**src/rtl/stream_accumulator_pkg.sv**
```systemverilog
// Shared types and defaults for the stream accumulator: FSM state encoding and
// the default operand, accumulator and beat-counter widths.
package stream_accumulator_pkg;

    localparam int unsigned DEF_WIDTH     = 8;
    localparam int unsigned DEF_ACC_WIDTH = 16;
    localparam int unsigned DEF_CNT_WIDTH = 8;

    typedef enum logic [1:0] {
        StIdle  = 2'd0,
        StAccum = 2'd1,
        StDone  = 2'd2
    } state_e;

endpackage

```
**src/rtl/stream_accumulator_if.sv**
```systemverilog
// Operand-in / result-out handshake bundle for the stream accumulator.
// The accumulator takes the slave side; the producer/consumer takes master.
interface stream_accumulator_if
    import stream_accumulator_pkg::*;
#(
    parameter int unsigned WIDTH     = DEF_WIDTH,
    parameter int unsigned ACC_WIDTH = DEF_ACC_WIDTH,
    parameter int unsigned CNT_WIDTH = DEF_CNT_WIDTH
) ();

    logic                 in_valid;
    logic                 in_ready;
    logic [WIDTH-1:0]     in_data;
    logic                 in_last;
    logic                 out_valid;
    logic                 out_ready;
    logic [ACC_WIDTH-1:0] out_sum;
    logic [CNT_WIDTH-1:0] out_count;
    logic                 out_ovf;

    modport master (
        output in_valid, in_data, in_last, out_ready,
        input  in_ready, out_valid, out_sum, out_count, out_ovf
    );

    modport slave (
        input  in_valid, in_data, in_last, out_ready,
        output in_ready, out_valid, out_sum, out_count, out_ovf
    );

endinterface

```
**src/rtl/stream_accumulator_cla4_slice.sv**
```systemverilog
// 4-bit carry-lookahead adder slice; slices are chained through cin/cout to
// form the accumulate adder.
module stream_accumulator_cla4_slice (
    input  logic [3:0] a,
    input  logic [3:0] b,
    input  logic       cin,
    output logic [3:0] s,
    output logic       cout
);

    logic [3:0] g;
    logic [3:0] p;
    logic [3:0] c;

    assign g = a & b;
    assign p = a ^ b;

    assign c[0] = cin;
    assign c[1] = g[0] | (p[0] & cin);
    assign c[2] = g[1] | (p[1] & g[0]) | (p[1] & p[0] & cin);
    assign c[3] = g[2] | (p[2] & g[1]) | (p[2] & p[1] & g[0]) | (p[2] & p[1] & p[0] & cin);
    assign cout = g[3] | (p[3] & g[2]) | (p[3] & p[2] & g[1]) | (p[3] & p[2] & p[1] & g[0])
                | (p[3] & p[2] & p[1] & p[0] & cin);

    assign s = p ^ c;

endmodule

```
**src/rtl/stream_accumulator.sv**
```systemverilog
// Accumulates a valid/ready stream of unsigned operands and, once the beat
// flagged last is taken, presents total, saturating beat count and sticky carry.
module stream_accumulator
    import stream_accumulator_pkg::*;
#(
    parameter int unsigned WIDTH     = DEF_WIDTH,
    parameter int unsigned ACC_WIDTH = DEF_ACC_WIDTH,
    parameter int unsigned CNT_WIDTH = DEF_CNT_WIDTH
) (
    input  logic                 clk,
    input  logic                 rst,
    input  logic                 clear,
    stream_accumulator_if.slave  bus
);

    localparam int unsigned NumSlices = ACC_WIDTH / 4;
    localparam logic [CNT_WIDTH-1:0] CntMax = '1;

    state_e               state_q, state_d;
    logic [ACC_WIDTH-1:0] acc_q, acc_d;
    logic [CNT_WIDTH-1:0] count_q, count_d;
    logic                 ovf_q, ovf_d;
    logic                 rst_done_q;

    logic                 in_rdy;
    logic                 out_vld;
    logic [ACC_WIDTH-1:0] operand;
    logic [ACC_WIDTH-1:0] sum;
    logic [NumSlices:0]   carry;

    assign operand  = ACC_WIDTH'(bus.in_data);
    assign carry[0] = 1'b0;

    for (genvar i = 0; i < NumSlices; i++) begin : gen_slice
        stream_accumulator_cla4_slice u_slice (
            .a    (acc_q[4*i +: 4]),
            .b    (operand[4*i +: 4]),
            .cin  (carry[i]),
            .s    (sum[4*i +: 4]),
            .cout (carry[i+1])
        );
    end

    // Holds in_ready low until the first edge after reset is released.
    always_ff @(posedge clk or posedge rst) begin
        if (rst) begin
            rst_done_q <= 1'b0;
        end else begin
            rst_done_q <= 1'b1;
        end
    end

    always_ff @(posedge clk or posedge rst) begin
        if (rst) begin
            state_q <= StIdle;
            acc_q   <= '0;
            count_q <= '0;
            ovf_q   <= 1'b0;
        end else begin
            state_q <= state_d;
            acc_q   <= acc_d;
            count_q <= count_d;
            ovf_q   <= ovf_d;
        end
    end

    always_comb begin
        state_d = state_q;
        acc_d   = acc_q;
        count_d = count_q;
        ovf_d   = ovf_q;
        in_rdy  = 1'b0;
        out_vld = 1'b0;

        // clear masks both handshakes so nothing is taken or delivered that cycle.
        if (clear) begin
            state_d = StIdle;
            acc_d   = '0;
            count_d = '0;
            ovf_d   = 1'b0;
        end else begin
            unique case (state_q)
                StIdle: begin
                    in_rdy = rst_done_q;
                    if (bus.in_valid && in_rdy) begin
                        acc_d   = operand;
                        count_d = CNT_WIDTH'(1);
                        ovf_d   = 1'b0;
                        state_d = bus.in_last ? StDone : StAccum;
                    end
                end
                StAccum: begin
                    in_rdy = 1'b1;
                    if (bus.in_valid) begin
                        acc_d   = sum;
                        ovf_d   = ovf_q | carry[NumSlices];
                        count_d = (count_q == CntMax) ? count_q : count_q + CNT_WIDTH'(1);
                        state_d = bus.in_last ? StDone : StAccum;
                    end
                end
                StDone: begin
                    out_vld = 1'b1;
                    if (bus.out_ready) begin
                        state_d = StIdle;
                        acc_d   = '0;
                        count_d = '0;
                        ovf_d   = 1'b0;
                    end
                end
                default: state_d = StIdle;
            endcase
        end
    end

    assign bus.in_ready  = in_rdy;
    assign bus.out_valid = out_vld;
    assign bus.out_sum   = out_vld ? acc_q : '0;
    assign bus.out_count = out_vld ? count_q : '0;
    assign bus.out_ovf   = out_vld & ovf_q;

endmodule

```
**src/flat_wrapper.sv**
```systemverilog
// flat-port wrapper written by rule: the top's interface ports become plain ports
module stream_accumulator_flat import stream_accumulator_pkg::*;
#(
    parameter int unsigned WIDTH     = DEF_WIDTH,
    parameter int unsigned ACC_WIDTH = DEF_ACC_WIDTH,
    parameter int unsigned CNT_WIDTH = DEF_CNT_WIDTH
)
  (clk, rst, clear, bus_in_valid, bus_in_data, bus_in_last, bus_out_ready, bus_in_ready, bus_out_valid, bus_out_sum, bus_out_count, bus_out_ovf);
  stream_accumulator_if #(.WIDTH(WIDTH), .ACC_WIDTH(ACC_WIDTH), .CNT_WIDTH(CNT_WIDTH)) bus_i ();
  input  logic clk;
  input  logic rst;
  input  logic clear;
  input wire logic [$bits(bus_i.in_valid)-1:0] bus_in_valid;
  input wire logic [$bits(bus_i.in_data)-1:0] bus_in_data;
  input wire logic [$bits(bus_i.in_last)-1:0] bus_in_last;
  input wire logic [$bits(bus_i.out_ready)-1:0] bus_out_ready;
  output wire logic [$bits(bus_i.in_ready)-1:0] bus_in_ready;
  output wire logic [$bits(bus_i.out_valid)-1:0] bus_out_valid;
  output wire logic [$bits(bus_i.out_sum)-1:0] bus_out_sum;
  output wire logic [$bits(bus_i.out_count)-1:0] bus_out_count;
  output wire logic [$bits(bus_i.out_ovf)-1:0] bus_out_ovf;
  assign bus_i.in_valid = bus_in_valid;
  assign bus_i.in_data = bus_in_data;
  assign bus_i.in_last = bus_in_last;
  assign bus_i.out_ready = bus_out_ready;
  assign bus_in_ready = bus_i.in_ready;
  assign bus_out_valid = bus_i.out_valid;
  assign bus_out_sum = bus_i.out_sum;
  assign bus_out_count = bus_i.out_count;
  assign bus_out_ovf = bus_i.out_ovf;
  stream_accumulator #(.WIDTH(WIDTH), .ACC_WIDTH(ACC_WIDTH), .CNT_WIDTH(CNT_WIDTH)) u_core (.clk(clk), .rst(rst), .clear(clear), .bus(bus_i));
endmodule
```
**config.mk**
```make
export PLATFORM = asap7
export DESIGN_NAME = stream_accumulator_flat
export DESIGN_NICKNAME = d
export VERILOG_FILES = /design/src/rtl/stream_accumulator_pkg.sv /design/src/rtl/stream_accumulator_if.sv /design/src/rtl/stream_accumulator_cla4_slice.sv /design/src/rtl/stream_accumulator.sv /design/src/flat_wrapper.sv
export SDC_FILE = /design/constraint.sdc
export NUM_CORES = 1
export LEC_CHECK = 0
export BUFFER_PORTS_ARGS = -buffer_cell BUFx2_ASAP7_75t_R
export CAP_MARGIN = 30
export CORE_MARGIN = 2.5
export CORE_UTILIZATION = 25
export CORNER = BC
export DETAILED_ROUTE_END_ITERATION = 12
export GPL_TIMING_DRIVEN = 0
export SLEW_MARGIN = 30
export SYNTH_ARGS = -nofsm -noshare
export SYNTH_HDL_FRONTEND = slang
export SYNTH_SLANG_ARGS = --single-unit
```
**constraint.sdc**
```tcl
# times in ps, capacitances in fF
create_clock -name clk -period 725 [get_ports clk]
set_clock_uncertainty 10 [all_clocks]
set_input_delay 108.75 -clock clk [delete_from_list [all_inputs] [get_ports clk]]
set_output_delay 108.75 -clock clk [all_outputs]
set_load 5 [all_outputs]
```
==> out/results.ini, run 1 <==
[outcome]
status=complete, no violations

[global_routing]
grt_pass1_vias=2215
grt_pass1_wl_um=1130
grt_max_degree=29
grt_use_total_pct=3.29
grt.overflow.total=0

[synthesis]
synth_comb_area_leader=simple AND/OR/NAND/NOR gates
synthArstFlopShare_pct=100
yosys.area_share.simple_pct=30.6
postSynthCellCount=234
avgSynthCellArea_um2=0.132
ys_types=40
yosysSeqAreaShare_pct=34.4
ys_ff_latch=28
yosys_warnings=1
synth_area_um2=30.9
synth_xor_area_share_pct=7.98
synth-compound-area-share_pct=16.0
synth_flop_cell=DFFASRHQNx1
synth_fa_ha_area_share_pct=2.83

[drt]
remaining_drc_errors=0
ant_nets=0
drtIter0Drc=57
wirelength_um=701
avgRoutedWirePerCell_um=1.82
firstDrtPassIters=3
via_per_inst=5.80
via_count=2238

[sta]
rsz0062_at_grt=false
hold_violations=0
min_period_ps=367
worst_slew_pin_slew_ps=180
fmax_mhz=2730
fin_crit_sh_pct=50.6
slew_viol_final=0
max_slew_margin_pct=43.6
fin_tns_setup_ps=0
finalSetupViolCount=0

[worst_setup_path]
cp.arrival_ps=248
crit_type=flop to primary output
path_max_fanout=10
cp-end-kind=primary output
cp.required_ps=606
cp-start-kind=flop
ff2ff_setup_slack_ps=452

[place]
dpl-instance-area_um2=37.4
port-buffer-count=40
gp_congestion=0.509
hpwl_um=570

[final_layout]
fill_cells=597
multi_input_area_um2=17.7
final_common_cell=BUFx2
layout-drive-gt1-share_pct=36.9
synthToLayoutAreaGrowth_pct=22.2
antenna_cells=0
final_cell_mix=47 x BUFx2, 30 x NOR2x1, 29 x INVx1, 29 x TIEHIx1, 28 x DFFASRHQNx1
nets=324
regArea_um2=10.6
postLayoutCellArea_um2=37.7

[power_and_ir_drop]
p_sw_share_pct=39.2
internal-power_uw=73.8
power.switching_uw=47.6
power_density_mw_per_mm2=3220
irDropWorstVdd_mv=1.08
seqPwrFrac_pct=37.1
combPwrFrac_pct=38.7
leakagePower_uw=0.0192
clkPwrFrac_pct=24.1

[clock_tree]
clk-insertion-delay-late_ps=43
cts_buffers=3
cts_buffer_depth=2
cts-resized-gates=0
cts_setup_buffers=0
cts_tree=built
cts_hold_buf=0
clk_pin_slew_ps=23
clock_sinks=28
htreeDepth=1
ctsRootBufferMaster=BUFx4

[floorplanning]
initial_utilization_pct=25.8
chipWidth_um=16.1
core_um2=120
num_io_pins=41
die_h_um=16.1
die_area_um2=260
num_rows=40

[min_path]
hold_class=flop to flop

[run]
drv_cap=0

-- logic make-up after synthesis --
family / after synthesis
AND/OR/NAND/NOR: 101
buffers and inverters: 43
AO/OA/AOI/OAI: 41
flip-flops: 28
XOR/XNOR: 15
adder cells (fa/ha/maj): 5
other: 1
-- power groups by stage --
stage	clock, uW	sequential, uW	combinational (uW)
floorplan	0	45.7	40.3
global placement	0	46.3	46.7
detailed placement	0	46.3	47.2
CTS	30.7	45.1	47.2
global route	32.2	45.4	49.6
finish	29.3	45.1	47.0
-- metrics by stage --
stage / instances / hold WS (ps) / util [%] / worst slack [ps] / power [uW]
6_report: 386 / 41.0 / 31.6 / 358 / 121
5_1_grt: 386 / 43.1 / 31.6 / 345 / 127
4_1_cts: 386 / 41.2 / 31.6 / 356 / 123
3_5_place_dp: 382 / 40.7 / 31.3 / 363 / 93.5
3_3_place_gp: 382 / 40.3 / 31.3 / 365 / 93.0
2_1_floorplan: 262 / 36.6 / - / 401 / 86.0
-- synthesized netlist by cell type (all sizes together) (5+ instances only) --
cell,instances,area share (%)
NAND2,11,3.3
AND4,6,2.0
AO21,9,2.5
OR3,8,2.7
OA21,5,1.7
AND3,15,4.2
XNOR2,11,5.9
NOR2,30,8.5
OAI21,6,2.3
OA211,6,2.3
INV,31,4.5
BUF,12,3.6
AND2,18,5.1
DFFASRHQN,28,34
-- routing by layer --
metal / vias up / global-route usage, % / routed length (um)
M1: 890 / - / -
M2: 1246 / 7.12 / 284
M3: 79 / 6.11 / 317
M4: 23 / 2.00 / 72
M5: 0 / 0.894 / 26
M6: 0 / 0 / 0
M7: - / 0 / 0
-- area by class of cell --
type,instances,share of cell area (%)
flip-flops and latches,28,28.1
clock inverters,1,0.193
repair buffers,40,7.72
inverters,31,3.67
tie cells,29,3.36
multi-input cells,162,47.0
plain buffers,12,2.97
clock buffers,3,0.811
well taps,80,6.18
-- sequential cells by signal (all words and copies together), names as in the netlist --
signal,flops
u_core.acc_q,16
u_core.count_q,8
u_core.state_q,2
u_core.ovf_q,1
u_core.rst_done_q,1
-- critical path, cell delays in order, from the launching register on --
cell and delay, ps:
DFFASRHQNx1 42, BUFx3 20, INVx1 22, OR3x1 25, BUFx2 23, BUFx2 34
NOR2x1 13, BUFx2 22
-- path summary, 6_finish.rpt --
check | startpoint | endpoint | cells past startpoint
worst min register to register | u_core.count_q[7]$_DFFE_PP0P_ | u_core.count_q[7]$_DFFE_PP0P_ | 1
worst min-delay path | u_core.count_q[7]$_DFFE_PP0P_ | u_core.count_q[7]$_DFFE_PP0P_ | 1
min in group asynchronous | rst | u_core.count_q[3]$_DFFE_PP0P_ | 2
worst max register to register | u_core.acc_q[2]$_DFFE_PP0P_ | u_core.acc_q[5]$_DFFE_PP0P_ | 10
worst max-delay path | u_core.state_q[0]$_DFFE_PP0P_ | bus_out_sum[4] | 7
max in group asynchronous | rst | u_core.acc_q[5]$_DFFE_PP0P_ | 2
Power figures use the tool's default switching activity.
==> inputs of run 2 (changes only) <==
--- a/config.mk
+++ b/config.mk
@@ -5,6 +5,7 @@
 export SDC_FILE = /design/constraint.sdc
 export NUM_CORES = 1
 export LEC_CHECK = 0
+export ABC_AREA = 1
 export BUFFER_PORTS_ARGS = -buffer_cell BUFx2_ASAP7_75t_R
 export CAP_MARGIN = 30
 export CORE_MARGIN = 2.5
==> constraint.sdc (replaced) <==
# times in ps, capacitances in fF
create_clock -name clk -period 370 [get_ports clk]
set_clock_uncertainty 10 [all_clocks]
set_input_delay 55.5 -clock clk [delete_from_list [all_inputs] [get_ports clk]]
set_output_delay 55.5 -clock clk [all_outputs]
set_load 5 [all_outputs]
==> run 2 against run 1 <==
- global-route usage barely moved
- synthesized cell count rose by 18%
- cell count rose by 12%
- worst hold slack got worse by 26 ps
- highest routed layer unchanged
==> out/results.ini, run 2 <==
[clock_tree]
cts_buffer_depth=2  ; unchanged
cts_hold_buf=0  ; unchanged
clk_pin_slew_ps=26  ; +3 ps
cts-resized-gates=0  ; unchanged
ctsRootBufferMaster=BUFx4
htreeDepth=1  ; unchanged
cts_buffers=3  ; unchanged
clk-insertion-delay-late_ps=44  ; about the same
clock_sinks=28  ; unchanged
cts_setup_buffers=0  ; unchanged
cts_tree=built

[synthesis]
yosysMostFrequentCell=NOR2x1
synth.area.top_cells=DFFASRHQNx1 32%, NOR2x1 15%, INVx1 6.5%
synth_area_um2=33.4  ; +8.2%
ys_top_cells_by_count=56 x NOR2x1, 50 x INVx1, 28 x DFFASRHQNx1
synthArstFlopShare_pct=100  ; unchanged
yosys.area.top_type=DFFASRHQNx1
ys_ff_latch=28  ; unchanged
yosysSeqAreaShare_pct=31.8  ; -2.6 points
synth_flop_cell=DFFASRHQNx1
yosys_warnings=1  ; unchanged
ys_types=31  ; -23%
postSynthCellCount=277  ; +18%
synth_top_area_share_pct=31.8  ; -2.6 points
avgSynthCellArea_um2=0.121  ; -8.6%

[final_layout]
final_cell_mix=56 x NOR2x1, 50 x INVx1, 43 x BUFx2
synthToLayoutAreaGrowth_pct=20.9
antenna_cells=0  ; unchanged
final_common_cell=NOR2x1
largest_reg_flops=16  ; unchanged
nets=367  ; +13%
layout-drive-gt1-share_pct=24.6  ; -12 points
final_cell_count_no_fill=433  ; +12%
largest-register=u_core.acc_q
top_regs=u_core.acc_q: 16 flops, u_core.count_q: 8 flops, u_core.state_q: 2 flops

[floorplanning]
die_h_um=16.6  ; +2.8%
num_io_pins=41  ; unchanged
core_um2=130  ; +9.1%
num_rows=42  ; +5.0%
die_area_um2=274  ; +5.6%
chipWidth_um=16.6  ; +2.8%
initial_utilization_pct=25.6  ; -0.22 points

[power_and_ir_drop]
power_density_mw_per_mm2=7620  ; +140%
internal-power_uw=164  ; +120%
p_sw_share_pct=46.8  ; +7.6 points
finalPower_uw=308  ; +150%
clkPwrFrac_pct=19.3  ; -4.8 points
combPwrFrac_pct=47.8  ; +9.1 points
seqPwrFrac_pct=32.9  ; -4.2 points
power.switching_uw=144  ; +200%
irDropWorstVdd_mv=2.47  ; +130%
leakagePower_uw=0.0192  ; -0.38%

[worst_setup_path]
cp-start-kind=flop
cp-end-kind=primary output
cp.required_ps=305  ; -302 ps
crit_type=flop to primary output
path_max_fanout=10  ; unchanged
cp.arrival_ps=228  ; -20 ps

[global_routing]
grt_max_degree=29  ; unchanged
grt_busiest_layer=M2
grtUsagem4_pct=1.62  ; -0.38 points
grt_pass1_vias=2271  ; +2.5%
grt_use_total_pct=3.31  ; +0.017 points
grt.overflow.total=0  ; unchanged
grt_pass1_wl_um=1180  ; +4.9%
use_m2_pct=7.35  ; +0.23 points
m3_usage_pct=6.50  ; +0.39 points

[sta]
rsz0062_at_grt=false
worst_slew_pin_slew_ps=185  ; +4.77 ps
fin_tns_setup_ps=0  ; unchanged
fmax_mhz=3400
hold_violations=0  ; unchanged
max_slew_margin_pct=42.1  ; -1.5 points
finalSetupViolCount=0  ; unchanged
fin_crit_sh_pct=79.4
slew_viol_final=0  ; unchanged
min_period_ps=294

[drt]
drtIter0Drc=43  ; -25%
remaining_drc_errors=0  ; unchanged
ant_nets=0  ; unchanged
avgRoutedWirePerCell_um=1.72  ; -5.5%
via_count=2443  ; +9.2%
firstDrtPassIters=4  ; +1
wirelength_um=743  ; +6.0%
via_per_inst=5.64  ; -2.7%

[place]
gp_congestion=0.505  ; -0.65%
dpl.cell_count=429  ; +12%
hpwl_um=607  ; +6.6%
port-buffer-count=40  ; unchanged

[run]
drv_cap=0  ; unchanged

[min_path]
hold_class=input port to flop

[outcome]
status=complete, no violations

## run 2: cell type report
cell class | instances | area, um^2
fillers | 631 | 90.0
multi-input cells | 187 | 19.7
flip-flops and latches | 28 | 10.6
repair buffers | 40 | 2.92
inverters | 56 | 2.57
well taps | 84 | 2.45
tie cells | 29 | 1.27
plain buffers | 5 | 0.452
clock buffers | 3 | 0.306
clock inverters | 1 | 0.0729
## run 2: power groups by stage
stage	sequential [uW]	clock, uW	combinational (uW)
finish	101	59.3	147
global route	103	64.7	156
CTS	102	62.1	148
detailed placement	104	0	148
global placement	104	0	147
floorplan	102	0	130
## run 2: metrics by stage
stage                     hold WS (ps)  area (um^2)  setup slack [ps]  utilization (%)
final                             14.7         40.4              76.1             31.0
after global placement            31.2         40.0               113             30.7
after detailed placement          31.5         40.0               111             30.7
after global routing              13.0         40.4              64.9             31.0
after floorplan                   29.6         34.6               134                -
after CTS                         14.0         40.4              75.0             31.0
## run 2: path summary, 6_finish.rpt
| path | startpoint | endpoint | slack [ps] | cells past startpoint |
|---|---|---|---|---|
| max | u_core.state_q[0]$_DFFE_PP0P_ | bus_out_sum[2] | 76 | 6 |
| min in group asynchronous | rst | u_core.acc_q[5]$_DFFE_PP0P_ | 45 | 2 |
| max in group asynchronous | rst | u_core.state_q[0]$_DFFE_PP0P_ | 276 | 2 |
| min | bus_in_last | u_core.state_q[1]$_DFFE_PP0P_ | 15 | 2 |
| max reg2reg | u_core.state_q[1]$_DFFE_PP0P_ | u_core.acc_q[9]$_DFFE_PP0P_ | 111 | 9 |
| min reg2reg | u_core.count_q[3]$_DFFE_PP0P_ | u_core.count_q[3]$_DFFE_PP0P_ | 32 | 1 |
## run 2: cells by family after synthesis
group	synth area share, %
fa+ha+maj	1.83
simple gates	31.3
compound gates	23.0
xor+xnor	2.88
flops	31.8
other cells	0.131
buf+inv	9.03
## run 2: metal layers
| layer | wire (um) | vias to the layer above |
|---|---|---|
| M7 | 0 | - |
| M6 | 0 | 0 |
| M5 | 11 | 0 |
| M4 | 67 | 21 |
| M3 | 362 | 102 |
| M2 | 302 | 1338 |
| M1 | - | 982 |
## run 2: worst max-delay path, cell delays in order (launching register included)
cell	delay (ps)
DFFASRHQNx1	62
INVx3	16
NOR2x2	10
NAND2x2	22
BUFx2	35
NOR2x1	11
BUFx2	22
==> inputs of run 3 (changes only) <==
==> constraint.sdc (replaced) <==
# times in ps, capacitances in fF
create_clock -name clk -period 260 [get_ports clk]
set_clock_uncertainty 10 [all_clocks]
set_input_delay 39 -clock clk [delete_from_list [all_inputs] [get_ports clk]]
set_output_delay 39 -clock clk [all_outputs]
set_load 5 [all_outputs]
==> run 3 against run 2 <==
- design area is 1.8% higher
- critical path depth grew 3
- clock power increased by 43%
- count of clock-buffer cells in the layout unchanged
- total power up 44%
- worst setup slack got worse by 65 ps
- flip-flop and latch count unchanged
- via count is 0.61% higher
- sequential power up 42%
==> out/results.ini, run 3 (synthesized netlist as in run 2, its figures left out) <==
[outcome]
status=complete, no violations

[sta]
hold_violations=0  ; unchanged
fin_tns_setup_ps=0  ; unchanged
min_period_ps=249
rsz0062_at_grt=false
fin_crit_sh_pct=95.9
finalSetupViolCount=0  ; unchanged
layout_setup_ws_ps=10.6  ; -65.5 ps
max_slew_margin_pct=42.2  ; +0.10 points
fmax_mhz=4010
slew_viol_final=0  ; unchanged
worst_slew_pin_slew_ps=185  ; -0.328 ps

[clock_tree]
clk_pin_slew_ps=25  ; about the same
ctsRootBufferMaster=BUFx4
clock_sinks=28  ; unchanged
clk-insertion-delay-late_ps=44  ; about the same
cts_tree=built
htreeDepth=1  ; unchanged
cts_buffer_depth=2  ; unchanged
cts_buffers=3  ; unchanged

[floorplanning]
initial_utilization_pct=25.6  ; unchanged
die_h_um=16.6  ; unchanged
die_area_um2=274  ; unchanged
chipWidth_um=16.6  ; unchanged
core_um2=130  ; unchanged
num_rows=42  ; unchanged
num_io_pins=41  ; unchanged

[worst_setup_path]
cp-start-kind=flop
ff2ff_path_depth=9  ; unchanged
cp-end-kind=flop
cp.arrival_ps=271  ; +43 ps
reg2reg_to=u_core.acc_q[9]$_DFFE_PP0P_
cp.required_ps=282  ; -23 ps
startpoint=u_core.state_q[1]$_DFFE_PP0P_
crit_type=flop to flop
endpoint=u_core.acc_q[9]$_DFFE_PP0P_
rr_startpoint=u_core.state_q[1]$_DFFE_PP0P_
ff2ff_setup_slack_ps=11  ; -101 ps
path_max_fanout=9  ; -1

[final_layout]
largest-register=u_core.acc_q
final_common_cell=NOR2x1
fill_cells=634  ; +0.48%
nets=374  ; +1.9%
largest_reg_flops=16  ; unchanged
synthToLayoutAreaGrowth_pct=23.0
layout-drive-gt1-share_pct=26.4  ; +1.8 points
antenna_cells=0  ; unchanged
final_cell_count_no_fill=440  ; +1.6%
final_cell_mix=55 x NOR2x1, 50 x INVx1, 43 x BUFx2
top_regs=u_core.acc_q: 16 flops, u_core.count_q: 8 flops, u_core.state_q: 2 flops
postLayoutCellArea_um2=41.1  ; +1.8%

[drt]
avgRoutedWirePerCell_um=1.70  ; -1.1%
wirelength_um=747  ; +0.54%
remaining_drc_errors=0  ; unchanged
via_per_inst=5.59  ; -0.99%
drtIter0Drc=48  ; +12%
firstDrtPassIters=4  ; unchanged
via_count=2458  ; +0.61%
ant_nets=0  ; unchanged

[place]
hpwl_um=607  ; unchanged
dpl-instance-area_um2=40.0  ; unchanged
gp_congestion=0.505  ; unchanged
dp_slack_ps=4.83  ; -106 ps
port-buffer-count=40  ; unchanged
dpl.cell_count=429  ; unchanged

[min_path]
hold_class=input port to flop

[power_and_ir_drop]
irDropWorstVdd_mv=3.55  ; +44%
finalPower_uw=445  ; +44%
power_density_mw_per_mm2=10800  ; +42%
leakagePower_uw=0.0201  ; +4.8%

[global_routing]
grt_pass1_vias=2287  ; +0.70%
grt.overflow.total=0  ; unchanged
grt_max_degree=29  ; unchanged
grt_use_total_pct=3.31  ; about the same
grt_pass1_wl_um=1180  ; about the same

[run]
drv_cap=0  ; unchanged

run 3: through the flow:
step	hold slack [ps]	util, %
CTS	3.34	31.3
finish	3.92	31.5
global route	2.97	31.5
global placement	31.2	30.7
floorplan	29.6	-
detailed placement	31.5	30.7
run 3: critical path, stage by stage, from the launching register on:
cell,delay (ps)
DFFASRHQNx1,57
BUFx3,21
NAND2x2,18
NAND2x2,17
NOR3x1,20
NOR2x2,17
AND2x4,24
INVx1,24
OAI21x1,15
AOI21x1,11
run 3: worst min path at each step:
| stage | start | to | slack [ps] | cells after the start |
|---|---|---|---|---|
| after floorplan | u_core.ovf_q$_DFFE_PP0P_ | u_core.ovf_q$_DFFE_PP0P_ | 30 | 1 |
| after global placement | u_core.ovf_q$_DFFE_PP0P_ | u_core.ovf_q$_DFFE_PP0P_ | 31 | 1 |
| after detailed placement | u_core.ovf_q$_DFFE_PP0P_ | u_core.ovf_q$_DFFE_PP0P_ | 32 | 1 |
| after CTS | bus_in_valid | u_core.state_q[0]$_DFFE_PP0P_ | 3 | 3 |
| after global routing | bus_in_valid | u_core.state_q[0]$_DFFE_PP0P_ | 3 | 3 |
| final | bus_in_valid | u_core.state_q[0]$_DFFE_PP0P_ | 4 | 3 |
run 3: final cells by class:
cell class	instances	area, um^2	share of cell area [%]
tie cells	29	1.27	3.09
plain buffers	5	0.539	1.31
multi-input cells	187	19.8	48.2
inverters	56	2.57	6.24
clock inverters	1	0.0729	0.177
clock buffers	3	0.306	0.745
flip-flops and latches	28	10.6	25.8
well taps	84	2.45	5.96
repair buffers	47	3.50	8.51
run 3: repair_timing:
item / in CTS / in global routing
endpoints found under the setup margin: 21 / 25
resized for setup: 3 / 2
pin swaps: 0 / 1
hold buffers: 2 / 0
setup buffers: 2 / 3
hold endpoints to repair: 1 / 0
run 3: power by group:
group          switching, uW  internal [uW]
registers               21.3            121
clock network           54.6           30.3
logic                    131           85.9
run 3: per-layer routing:
layer	routed length [um]	vias up	GRT usage, %	part of all wire [%]
M4	69	21	1.57	9.2
M6	0	0	0	0
M3	366	110	6.53	49
M2	299	1331	7.36	40
M5	11	0	0.564	1.5
M7	0	-	0	0
M1	-	996	-	-
